## src/rtl/sphere3_point_collector.sv

```systemverilog
// sphere3_point_collector
//   Requests points from a sphere3 generator one at a time, captures each
//   point on a rising edge of gen_valid and queues it in a small
//   first-word-fall-through FIFO for a downstream consumer. A run collects
//   count_target points. A run that waits too long for the generator ends
//   in an error state.
//
// Ports
//   clk, rst                 clock, asynchronous active-high reset
//   start, count_target      begin a run / number of points in the run
//   gen_pop_enable           request to the generator (high only in REQ)
//   gen_valid, gen_w..gen_z  generator handshake level and point data
//   out_w..out_z, out_valid  oldest buffered point, buffer non-empty
//   out_ready                downstream accepts the head point
//   busy, done, timeout_err  run status (timeout_err is sticky)
//   points_captured          points captured in the current run
module sphere3_point_collector #(
  parameter int FIFO_DEPTH     = 4,
  parameter int TIMEOUT_CYCLES = 1000,
  parameter int GAP_CYCLES     = 2
) (
  input  logic        clk,
  input  logic        rst,
  input  logic        start,
  input  logic [15:0] count_target,
  output logic        gen_pop_enable,
  input  logic        gen_valid,
  input  logic [31:0] gen_w,
  input  logic [31:0] gen_x,
  input  logic [31:0] gen_y,
  input  logic [31:0] gen_z,
  output logic [31:0] out_w,
  output logic [31:0] out_x,
  output logic [31:0] out_y,
  output logic [31:0] out_z,
  output logic        out_valid,
  input  logic        out_ready,
  output logic        busy,
  output logic        done,
  output logic        timeout_err,
  output logic [15:0] points_captured
);

  localparam int AW = $clog2(FIFO_DEPTH);
  localparam int GW = $clog2(GAP_CYCLES + 1);

  typedef enum logic [2:0] {
    S_IDLE,
    S_REQ,
    S_GAP,
    S_DONE,
    S_ERR
  } state_t;

  state_t state_reg, state_next;

  logic [AW:0]   wr_ptr_reg, rd_ptr_reg;
  logic [127:0]  mem [FIFO_DEPTH];
  logic          valid_prev_reg;
  logic [31:0]   tmo_cnt_reg;
  logic [GW-1:0] gap_cnt_reg;
  logic [15:0]   target_reg;
  logic [15:0]   captured_reg;
  logic          pop_en_reg;
  logic          timeout_err_reg;

  logic empty, full, pop, capture, start_ok, gap_last, tmo_last;

  // Extra pointer MSB distinguishes full from empty when the indices match.
  assign empty = (wr_ptr_reg == rd_ptr_reg);
  assign full  = (wr_ptr_reg[AW] != rd_ptr_reg[AW]) &&
                 (wr_ptr_reg[AW-1:0] == rd_ptr_reg[AW-1:0]);
  assign pop   = !empty && out_ready;

  // Only a fresh rising edge counts; a level already high on REQ entry is
  // stale because valid_prev_reg is 1 on the first REQ cycle.
  assign capture  = (state_reg == S_REQ) && gen_valid && !valid_prev_reg;
  assign start_ok = start && ((state_reg == S_IDLE) || (state_reg == S_DONE) ||
                              (state_reg == S_ERR));
  assign gap_last = (gap_cnt_reg == GW'(GAP_CYCLES - 1));
  assign tmo_last = (tmo_cnt_reg == 32'(TIMEOUT_CYCLES - 1));

  always_comb begin
    state_next = state_reg;
    unique case (state_reg)
      S_IDLE, S_DONE, S_ERR: begin
        if (start) begin
          if (count_target == 16'd0) begin
            state_next = S_DONE;
          end else if (full) begin
            // Buffer still full from an earlier run: wait in GAP for a free
            // slot so REQ is never entered with nowhere to put a point.
            state_next = S_GAP;
          end else begin
            state_next = S_REQ;
          end
        end
      end
      S_REQ: begin
        if (capture) begin
          state_next = S_GAP;
        end else if (tmo_last) begin
          state_next = S_ERR;
        end
      end
      S_GAP: begin
        if (gap_last) begin
          if (captured_reg == target_reg) begin
            state_next = S_DONE;
          end else if (!full) begin
            state_next = S_REQ;
          end
        end
      end
      default: state_next = S_IDLE;
    endcase
  end

  always_ff @(posedge clk or posedge rst) begin
    if (rst) begin
      state_reg       <= S_IDLE;
      pop_en_reg      <= 1'b0;
      valid_prev_reg  <= 1'b0;
      tmo_cnt_reg     <= '0;
      gap_cnt_reg     <= '0;
      target_reg      <= '0;
      captured_reg    <= '0;
      timeout_err_reg <= 1'b0;
      wr_ptr_reg      <= '0;
      rd_ptr_reg      <= '0;
    end else begin
      state_reg      <= state_next;
      pop_en_reg     <= (state_next == S_REQ);
      valid_prev_reg <= gen_valid;

      // Restarts from zero on every REQ entry.
      if (state_reg == S_REQ) begin
        tmo_cnt_reg <= tmo_cnt_reg + 32'd1;
      end else begin
        tmo_cnt_reg <= '0;
      end

      // Holds at its last value while parked waiting for a free slot.
      if (state_reg != S_GAP) begin
        gap_cnt_reg <= '0;
      end else if (!gap_last) begin
        gap_cnt_reg <= gap_cnt_reg + GW'(1);
      end

      if (start_ok) begin
        target_reg <= count_target;
      end

      if (start_ok) begin
        captured_reg <= '0;
      end else if (capture && (captured_reg != 16'hFFFF)) begin
        captured_reg <= captured_reg + 16'd1;
      end

      if (start_ok) begin
        timeout_err_reg <= 1'b0;
      end else if ((state_reg == S_REQ) && (state_next == S_ERR)) begin
        timeout_err_reg <= 1'b1;
      end

      wr_ptr_reg <= wr_ptr_reg + (AW + 1)'(capture);
      rd_ptr_reg <= rd_ptr_reg + (AW + 1)'(pop);
    end
  end

  // Storage carries no reset; only the pointers define what is valid.
  always_ff @(posedge clk) begin
    if (capture) begin
      mem[wr_ptr_reg[AW-1:0]] <= {gen_w, gen_x, gen_y, gen_z};
    end
  end

  assign {out_w, out_x, out_y, out_z} = mem[rd_ptr_reg[AW-1:0]];
  assign out_valid       = !empty;
  assign gen_pop_enable  = pop_en_reg;
  assign busy            = (state_reg == S_REQ) || (state_reg == S_GAP);
  assign done            = (state_reg == S_DONE);
  assign timeout_err     = timeout_err_reg;
  assign points_captured = captured_reg;

endmodule

```

## config.mk

```make
export PLATFORM = asap7
export DESIGN_NAME = sphere3_point_collector
export DESIGN_NICKNAME = d
export VERILOG_FILES = /design/src/rtl/sphere3_point_collector.sv
export SDC_FILE = /design/constraint.sdc
export NUM_CORES = 1
export LEC_CHECK = 0
export BUFFER_PORTS_ARGS = -buffer_cell BUFx2_ASAP7_75t_R
export CAP_MARGIN = 10
export CORE_UTILIZATION = 42
export CORNER = WC
export CTS_BUF_LIST = BUFx8_ASAP7_75t_R BUFx16f_ASAP7_75t_R
export CTS_CLUSTER_SIZE = 8
export DETAILED_ROUTE_END_ITERATION = 10
export SLEW_MARGIN = 25
export SYNTH_ARGS = -nofsm -noshare
export SYNTH_HDL_FRONTEND = slang
export SYNTH_SLANG_ARGS = --single-unit
```

## constraint.sdc

```tcl
# times in ps, capacitances in fF
create_clock -name clk -period 521 [get_ports clk]
set_input_delay 26.05 -clock clk [delete_from_list [all_inputs] [get_ports clk]]
set_output_delay 26.05 -clock clk [all_outputs]
set_load 1 [all_outputs]
```

# == After elaboration in Yosys (flattened, before gate mapping) ==
# Memories as Yosys holds them, arrays and structs flattened.
# Index checks and enable logic that the tools add are counted.
# totals
ff_bits,78
ram_bits,512
elab_cells,66
memories,1
# mem_list
name,depth,width,read_ports,rd_ports_with_merged_regs,wr,line,text
mem,4,128,1,0,1,58,logic [127:0] mem [FIFO_DEPTH];
# op_classes
n_addsub,5
n_eq_ne,15
mux,18
reduce_logical,17
# op_table
op,count
$add 32x1->32 const B,1
$eq 32x10->1 const B,1
$mux 16,2
$mux 32,1
$mux 3,6
$add 16x1->16 const B,1
$eq 16x16->1,1
$logic_not 16->1,1
$ne 16x16->1 const B,1
$pmux 3 s3,1
$mux 2,4
$logic_and 1x1->1,7
$add 3x1->3,2
$eq 3x1->1 const B,2
$eq 3x2->1 const B,2
$eq 3x3->1 const B,2
$mux 1,4
$reduce_bool 2->1,2
$eq 3x3->1,1
$logic_not 3->1,1
$logic_or 1x1->1,3
$ne 3x2->1 const B,1
$reduce_or 3->1,1
$add 2x1->2 const B,1
other kinds (5),6

# == Longest topological paths before layout ==
# Gate-level depths: netlist of run 1.
# depth
word_depth,10
ltp_mapped,10
mapped_depth_nobuf,6

# == Worst setup path before layout of run 1 ==
# No wires, ideal clock.
# synth_timing
path_kind,register to register
from,register tmo_cnt_reg[0]
to,register tmo_cnt_reg[21]
setup_ps,33.9
t_arrival_ps,542.9
slack_ps,-55.8
path_stages_with_launch,9
path_buffers,2
synth_period_minus_slack_ps,576.8
path_cell_list,DFFASRHQNx1 -> OR5x1 -> BUFx6f -> OR3x2 -> OR4x1 -> BUFx6f -> OR4x1 -> XOR2x2 -> AND2x2
# synth_between
elab_chain_len,2
# synth_rtl
element,line,text
start: declaration,60,logic [31:0] tmo_cnt_reg;
start signal: assignment,138,tmo_cnt_reg <= tmo_cnt_reg + 32'd1;
$add 32x1->32,138,
$mux 32,137,if (state_reg == S_REQ) begin
# Every way passes these cells.
# A chain may end at the register's enable or synchronous reset.

# == Worst setup path after layout of run 1 ==
# layout_timing
from,register rd_ptr_reg[1]
to,output out_w[21]
# layout_between
elab_chain_len,1
# layout_rtl
element,line,text
start: declaration,57,"logic [AW:0] wr_ptr_reg, rd_ptr_reg;"
start signal: assignment,167,rd_ptr_reg <= rd_ptr_reg + (AW + 1)'(pop);
$mem_v2 4x128,n/a,
end: declaration,32,"output logic [31:0] out_w,"
# Every way passes these cells.

==> flow_summary.ini, run 1 <==
[run_status]
status = complete, but fails checks
violations = negative setup slack

[logic_synthesis]
synth_warnings = 1
synth.avg_cell_area_um2 = 0.132
ys_ff_latch = 590
syn_inst = 2918
synthArstFlopShare = 0.132
ys_seq_area_frac = 0.465
yosysUniqueCellTypes = 37
synth_area_um2 = 385
ys_dominant_reg_cell = DFFHQNx1

[global_routing]
m3_usage = 0.217
grt_overflow = 0
grt_max_degree = 70
grt_pass1_wl_um = 14600
m4_usage = 0.0270
grt_pass1_vias = 28800
grt_use_total = 0.107
grt-busiest-layer = M2
grt.m2_usage = 0.253

[setup_path]
cp_max_fo = 6
cp_num_buf_inv = 4
path_common_cell = BUFx12f
critPathCaptureType = output port
r2r-end = tmo_cnt_reg[31]$_DFF_PP0_
required_ps = 495
critical-path-slowest-cell = DFFASRHQNx1
worstSetupPathType = flop to output port
reg2regPathDepth = 7
critPathLaunchType = flop
cp_data_arrival_time_ps = 518
path_cells = BUFx6f -> BUFx12f -> BUFx12f -> NAND2x2 -> OA211x2 -> AO21x1 -> BUFx3
crit_path_max_incr_delay_ps = 95
r2r-start = tmo_cnt_reg[0]$_DFF_PP0_
rrSetupSlack_ps = -3
crit_family = buffers and inverters

[power]
p_per_area_mw_per_mm2 = 13200
irDropWorstVdd_mv = 4.16
p_leak_nw = 5970
p_total_mw = 6.72

[run]
drv_cap = 0

[sta]
max_freq_mhz = 1840
slew_violations = 0
rsz0062_at_grt = true
setup_tns_ps = -1476
relSlewSlack = 0.556
final.min_clock_period_ps = 544
timing.final.hold_violations = 0
fin_ws_ps = -23.3
fin_crit_sh = 1.04
tightest_slew_ps = 142
setup_viol = 129
skew_ps = 14.7

[layout]
antenna_cells = 0
mostFrequentLayoutCell = BUFx2
drive_gt1_frac = 0.407
fin_nets = 4196
final_cell_mix = 964 x BUFx2, 642 x AO21x1, 520 x NOR2x1
largest_reg_flops = 512
area_growth_pct = 32.7
fin_area_um2 = 511

[min_path]
hp-start = gen_z[7]
timing.hold.worst_path_depth = 5
hold_path_class = input port to flop
whs_endpoint = mem[1][7]$_DFFE_PP_

[clocking]
cts-htree-levels = 3
clkLatencyLatePin_ps = 147
clock_sinks = 590
cts_tree = done
cts_made_buffers = 83
cts.path.max_buffers = 3
clk_pin_slew_ps = 15
cts_root_buf = BUFx8

[place]
placed_area_um2 = 415
portBuffers = 297
hpwl_um = 5600
routabilityCongestion = 0.551

[floorplan]
core_um2 = 906
placementRows = 111
dieArea_mm2 = 0.00104
start_util = 0.425
die_y_um = 32.3
fp.dieW_um = 32.3
io_pins = 298

[routing]
drc = 0
drt-total-wl_um = 9510
first_pass_iters = 4
wl_per_cell_um = 2.19
vias = 30000
antenna_left = 0
first_iter_violations = 593
avgViaCountPerCell = 6.91
==> tightest hold or removal path, delay by kind of cell <==
kind,cells,cell delay (ps)
AO/OA/AOI/OAI,1,33
buffers and inverters,4,115
==> repair_timing <==
action,4_1_cts,5_1_grt
setup buffers,6,16
pin swaps,11,36
endpoints found under the hold margin,601,0
gates cloned,23,10
hold buffers,699,0
setup endpoints to repair,130,219
==> logic make-up (layout without fill, tap and decap cells) <==
logic type | after synthesis | in the layout | share of synthesized area
other | 1 | 78 | 0.000114
AND/OR/NAND/NOR | 942 | 942 | 0.217
flip-flops | 590 | 590 | 0.465
AO/OA/AOI/OAI | 964 | 964 | 0.244
buffers and inverters | 389 | 1460 | 0.0612
XOR/XNOR | 32 | 32 | 0.0133
==> cells in the mapped netlist (2+ instances only) <==
library cell,instances,share of area
AO21x1,642,0.15
NOR2x1,520,0.12
DFFHQNx1,512,0.39
BUFx2,215,0.041
INVx1,171,0.019
NAND2x1,164,0.037
OAI21x1,150,0.045
OR2x2,134,0.030
OA211x2,132,0.040
DFFASRHQNx1,78,0.077
AND3x1,37,0.0084
OA21x2,23,0.0061
OR3x1,22,0.0050
XNOR2x2,22,0.0092
AND2x2,20,0.0045
OR4x1,14,0.0037
AND4x1,11,0.0029
XOR2x2,10,0.0042
OR5x1,7,0.0021
AO22x1,4,0.0014
OAI22x1,4,0.0015
OR2x4,4,0.0012
AND5x1,3,0.00091
AOI21x1,3,0.00091
AO221x1,2,0.00076
BUFx6f,2,0.00076
OR4x2,2,0.00061
==> per-layer routing <==
| metal | wire, um | share of wire |
|---|---|---|
| M7 | 0 | 0 |
| M6 | 0 | 0 |
| M5 | 266 | 0.028 |
| M4 | 939 | 0.099 |
| M3 | 4540 | 0.48 |
| M2 | 3760 | 0.40 |
==> where the power goes <==
part / switching [mW] / leakage [nW] / total, mW / internal, mW
Combinational: 1.25 / 3580 / 3.06 / 1.81
Clock: 0.461 / 591 / 1.30 / 0.841
Sequential: 0.388 / 1790 / 2.36 / 1.97
Total: 2.10 / 5970 / 6.72 / 4.61
==> metrics by stage <==
| stage | hold WS (ps) | instances | setup WS [ps] | util |
|---|---|---|---|---|
| CTS | 0.350 | 4320 | -27.1 | 0.557 |
| finish | 11.0 | 4344 | -23.3 | 0.563 |
| detailed placement | 38.6 | 3488 | 5.71 | 0.458 |
| floorplan | 7.19 | 2995 | -55.8 | - |
| global route | 0.979 | 4344 | -48.1 | 0.563 |
| global placement | 38.2 | 3488 | 4.89 | 0.458 |
==> final cells by class <==
type                    instances  area, um^2
fillers                      4404         396
multi-input cells            1938         184
flip-flops and latches        590         179
repair buffers               1185         101
clock buffers                  86        26.1
well taps                     278        8.11
inverters                     171        7.67
tie cells                      78        3.41
clock inverters                18        1.76
==> worst max-delay path by stage <==
stage	to	startpoint	cells after the start
global route	out_w[21]	rd_ptr_reg[1]$_DFF_PP0_	7
CTS	out_y[2]	rd_ptr_reg[1]$_DFF_PP0_	7
detailed placement	tmo_cnt_reg[31]$_DFF_PP0_	tmo_cnt_reg[4]$_DFF_PP0_	7
floorplan	tmo_cnt_reg[21]$_DFF_PP0_	tmo_cnt_reg[0]$_DFF_PP0_	8
global placement	tmo_cnt_reg[31]$_DFF_PP0_	tmo_cnt_reg[4]$_DFF_PP0_	7
finish	out_w[21]	rd_ptr_reg[1]$_DFF_PP0_	7
Power figures use the tool's default switching activity.
==> run 2: changes to the inputs <==
--- a/config.mk
+++ b/config.mk
@@ -12,6 +12,7 @@
 export CTS_BUF_LIST = BUFx8_ASAP7_75t_R BUFx16f_ASAP7_75t_R
 export CTS_CLUSTER_SIZE = 8
 export DETAILED_ROUTE_END_ITERATION = 10
+export GPL_TIMING_DRIVEN = 0
 export SLEW_MARGIN = 25
 export SYNTH_ARGS = -nofsm -noshare
 export SYNTH_HDL_FRONTEND = slang
==> flow_summary.ini, run 2 (same netlist as run 1, synthesis figures left out) <==
[sta]
setup_viol = 126
fin_crit_sh = 1.04
fin_ws_ps = -20.8
max_freq_mhz = 1850
timing.final.hold_violations = 0
skew_ps = 17.5
rsz0062_at_grt = true
relSlewSlack = 0.602
slew_violations = 0
setup_tns_ps = -1215
final.min_clock_period_ps = 542
tightest_slew_ps = 127

[floorplan]
placementRows = 111
die_y_um = 32.3
dieArea_mm2 = 0.00104
start_util = 0.425
core_um2 = 906
io_pins = 298
fp.dieW_um = 32.3

[setup_path]
required_ps = 495
critPathLaunchType = flop
critPathCaptureType = output port
reg2regPathDepth = 7
cp_data_arrival_time_ps = 516
worstSetupPathType = flop to output port
cp_max_fo = 8

[routing]
antenna_left = 0
first_iter_violations = 551
vias = 30400
drt-total-wl_um = 10400
wl_per_cell_um = 2.39
avgViaCountPerCell = 7.02
wirelength_m2_um = 3990
m4_length_um = 968
drc = 0
dr_wl_m3_um = 5050
first_pass_iters = 4

[place]
routabilityCongestion = 0.570
dp_slack_ps = -80.3
dp.cells = 3573
portBuffers = 297
hpwl_um = 6760
placed_area_um2 = 419

[global_routing]
grt_pass1_vias = 29000
grt_use_total = 0.118
grt_max_degree = 25
grt_overflow = 0
grt_pass1_wl_um = 15600

[power]
p_switching_mw = 2.08
p_per_area_mw_per_mm2 = 13100
p_clk_frac = 0.197
irDropWorstVdd_mv = 4.48
p_leak_nw = 5910
p_seq_frac = 0.354
intPower_mw = 4.55
combPwrFrac = 0.449
swShare = 0.314

[clocking]
clock_sinks = 590
cts_made_buffers = 83
clkLatencyLatePin_ps = 152
clk_pin_slew_ps = 16
cts.path.max_buffers = 3
cts_root_buf = BUFx8
cts-htree-levels = 3
cts_tree = done

[run_status]
violations = negative setup slack
status = complete, but fails checks

[layout]
mostFrequentLayoutCell = BUFx2
drive_gt1_frac = 0.400
final_cell_mix = 899 x BUFx2, 642 x AO21x1, 520 x NOR2x1
fin_nets = 4180
instances_no_fill = 4327
fin_area_um2 = 506
antenna_cells = 0
area_growth_pct = 31.6
largest_reg_flops = 512

[min_path]
hold_path_class = input port to asynchronous set/reset pin

[run]
drv_cap = 0
-- run 2: cell types whose count changed in the layout (fill, tap and decap cells not counted), moves of 6 or more --
cell / delta
NAND2x1: +20
BUFx3: +71
NAND2x2: -20
BUFx5: -9
BUFx12f: -12
BUFx4f: +6
BUFx2: -65
-- run 2: power groups by stage --
stage / clock (mW) / combinational (mW) / sequential [mW]
2_1_floorplan: 0 / 2.02 / 2.34
3_3_place_gp: 0 / 2.57 / 2.37
3_5_place_dp: 0 / 2.59 / 2.38
4_1_cts: 1.32 / 2.94 / 2.35
5_1_grt: 1.36 / 3.13 / 2.39
6_report: 1.31 / 2.98 / 2.35
-- run 2: per-stage QoR --
step	power, mW	utilization	hold WS, ps
5_1_grt	6.88	0.558	6.19
3_5_place_dp	4.97	0.462	43.1
4_1_cts	6.62	0.556	0.569
2_1_floorplan	4.35	-	7.19
6_report	6.64	0.558	11.6
3_3_place_gp	4.93	0.461	42.8
-- run 2: layout make-up --
| type | instances | area (um^2) |
|---|---|---|
| Buffer | 215 | 23.2 |
| Clock buffer | 87 | 26.4 |
| Clock inverter | 16 | 1.81 |
| Fill cell | 4675 | 400 |
| Inverter | 171 | 7.61 |
| Multi-Input combinational cell | 1938 | 182 |
| Sequential cell | 590 | 179 |
| Tap cell | 278 | 8.11 |
| Tie cell | 78 | 3.41 |
| Timing Repair Buffer | 954 | 74.3 |
-- run 2: what timing repair did --
item	CTS	global route
endpoints found under the hold margin	624	0
endpoints found under the setup margin	633	592
setup buffers	26	14
cloned	10	3
gates resized for setup	367	54
pin swaps	11	9
hold buffers	601	0
-- run 2: worst max-delay path, cell delays in order, from the launching register on --
cell	delay, ps
DFFASRHQNx1	91
BUFx6f	47
BUFx12f	42
BUFx12f	35
NAND2x2	11
OA211x2	54
AO21x1	45
BUFx3	34
-- run 2: final timing paths --
path / slack, ps / endpoint / start
worst min register to register: 91 / tmo_cnt_reg[23]$_DFF_PP0_ / tmo_cnt_reg[23]$_DFF_PP0_
max in group asynchronous: 353 / rd_ptr_reg[2]$_DFF_PP0_ / rst
worst min-delay path: 12 / tmo_cnt_reg[19]$_DFF_PP0_ / rst
min in group clk: 12 / rd_ptr_reg[1]$_DFF_PP0_ / out_ready
worst max-delay path: -21 / out_z[30] / rd_ptr_reg[1]$_DFF_PP0_
worst max register to register: -11 / tmo_cnt_reg[21]$_DFF_PP0_ / tmo_cnt_reg[3]$_DFF_PP0_
-- run 2: routing by layer --
layer,GRT usage,part of all wire
M7,0.000856,0.00077
M6,0,0.00019
M5,0.0254,0.032
M4,0.0324,0.094
M3,0.244,0.49
M2,0.270,0.39
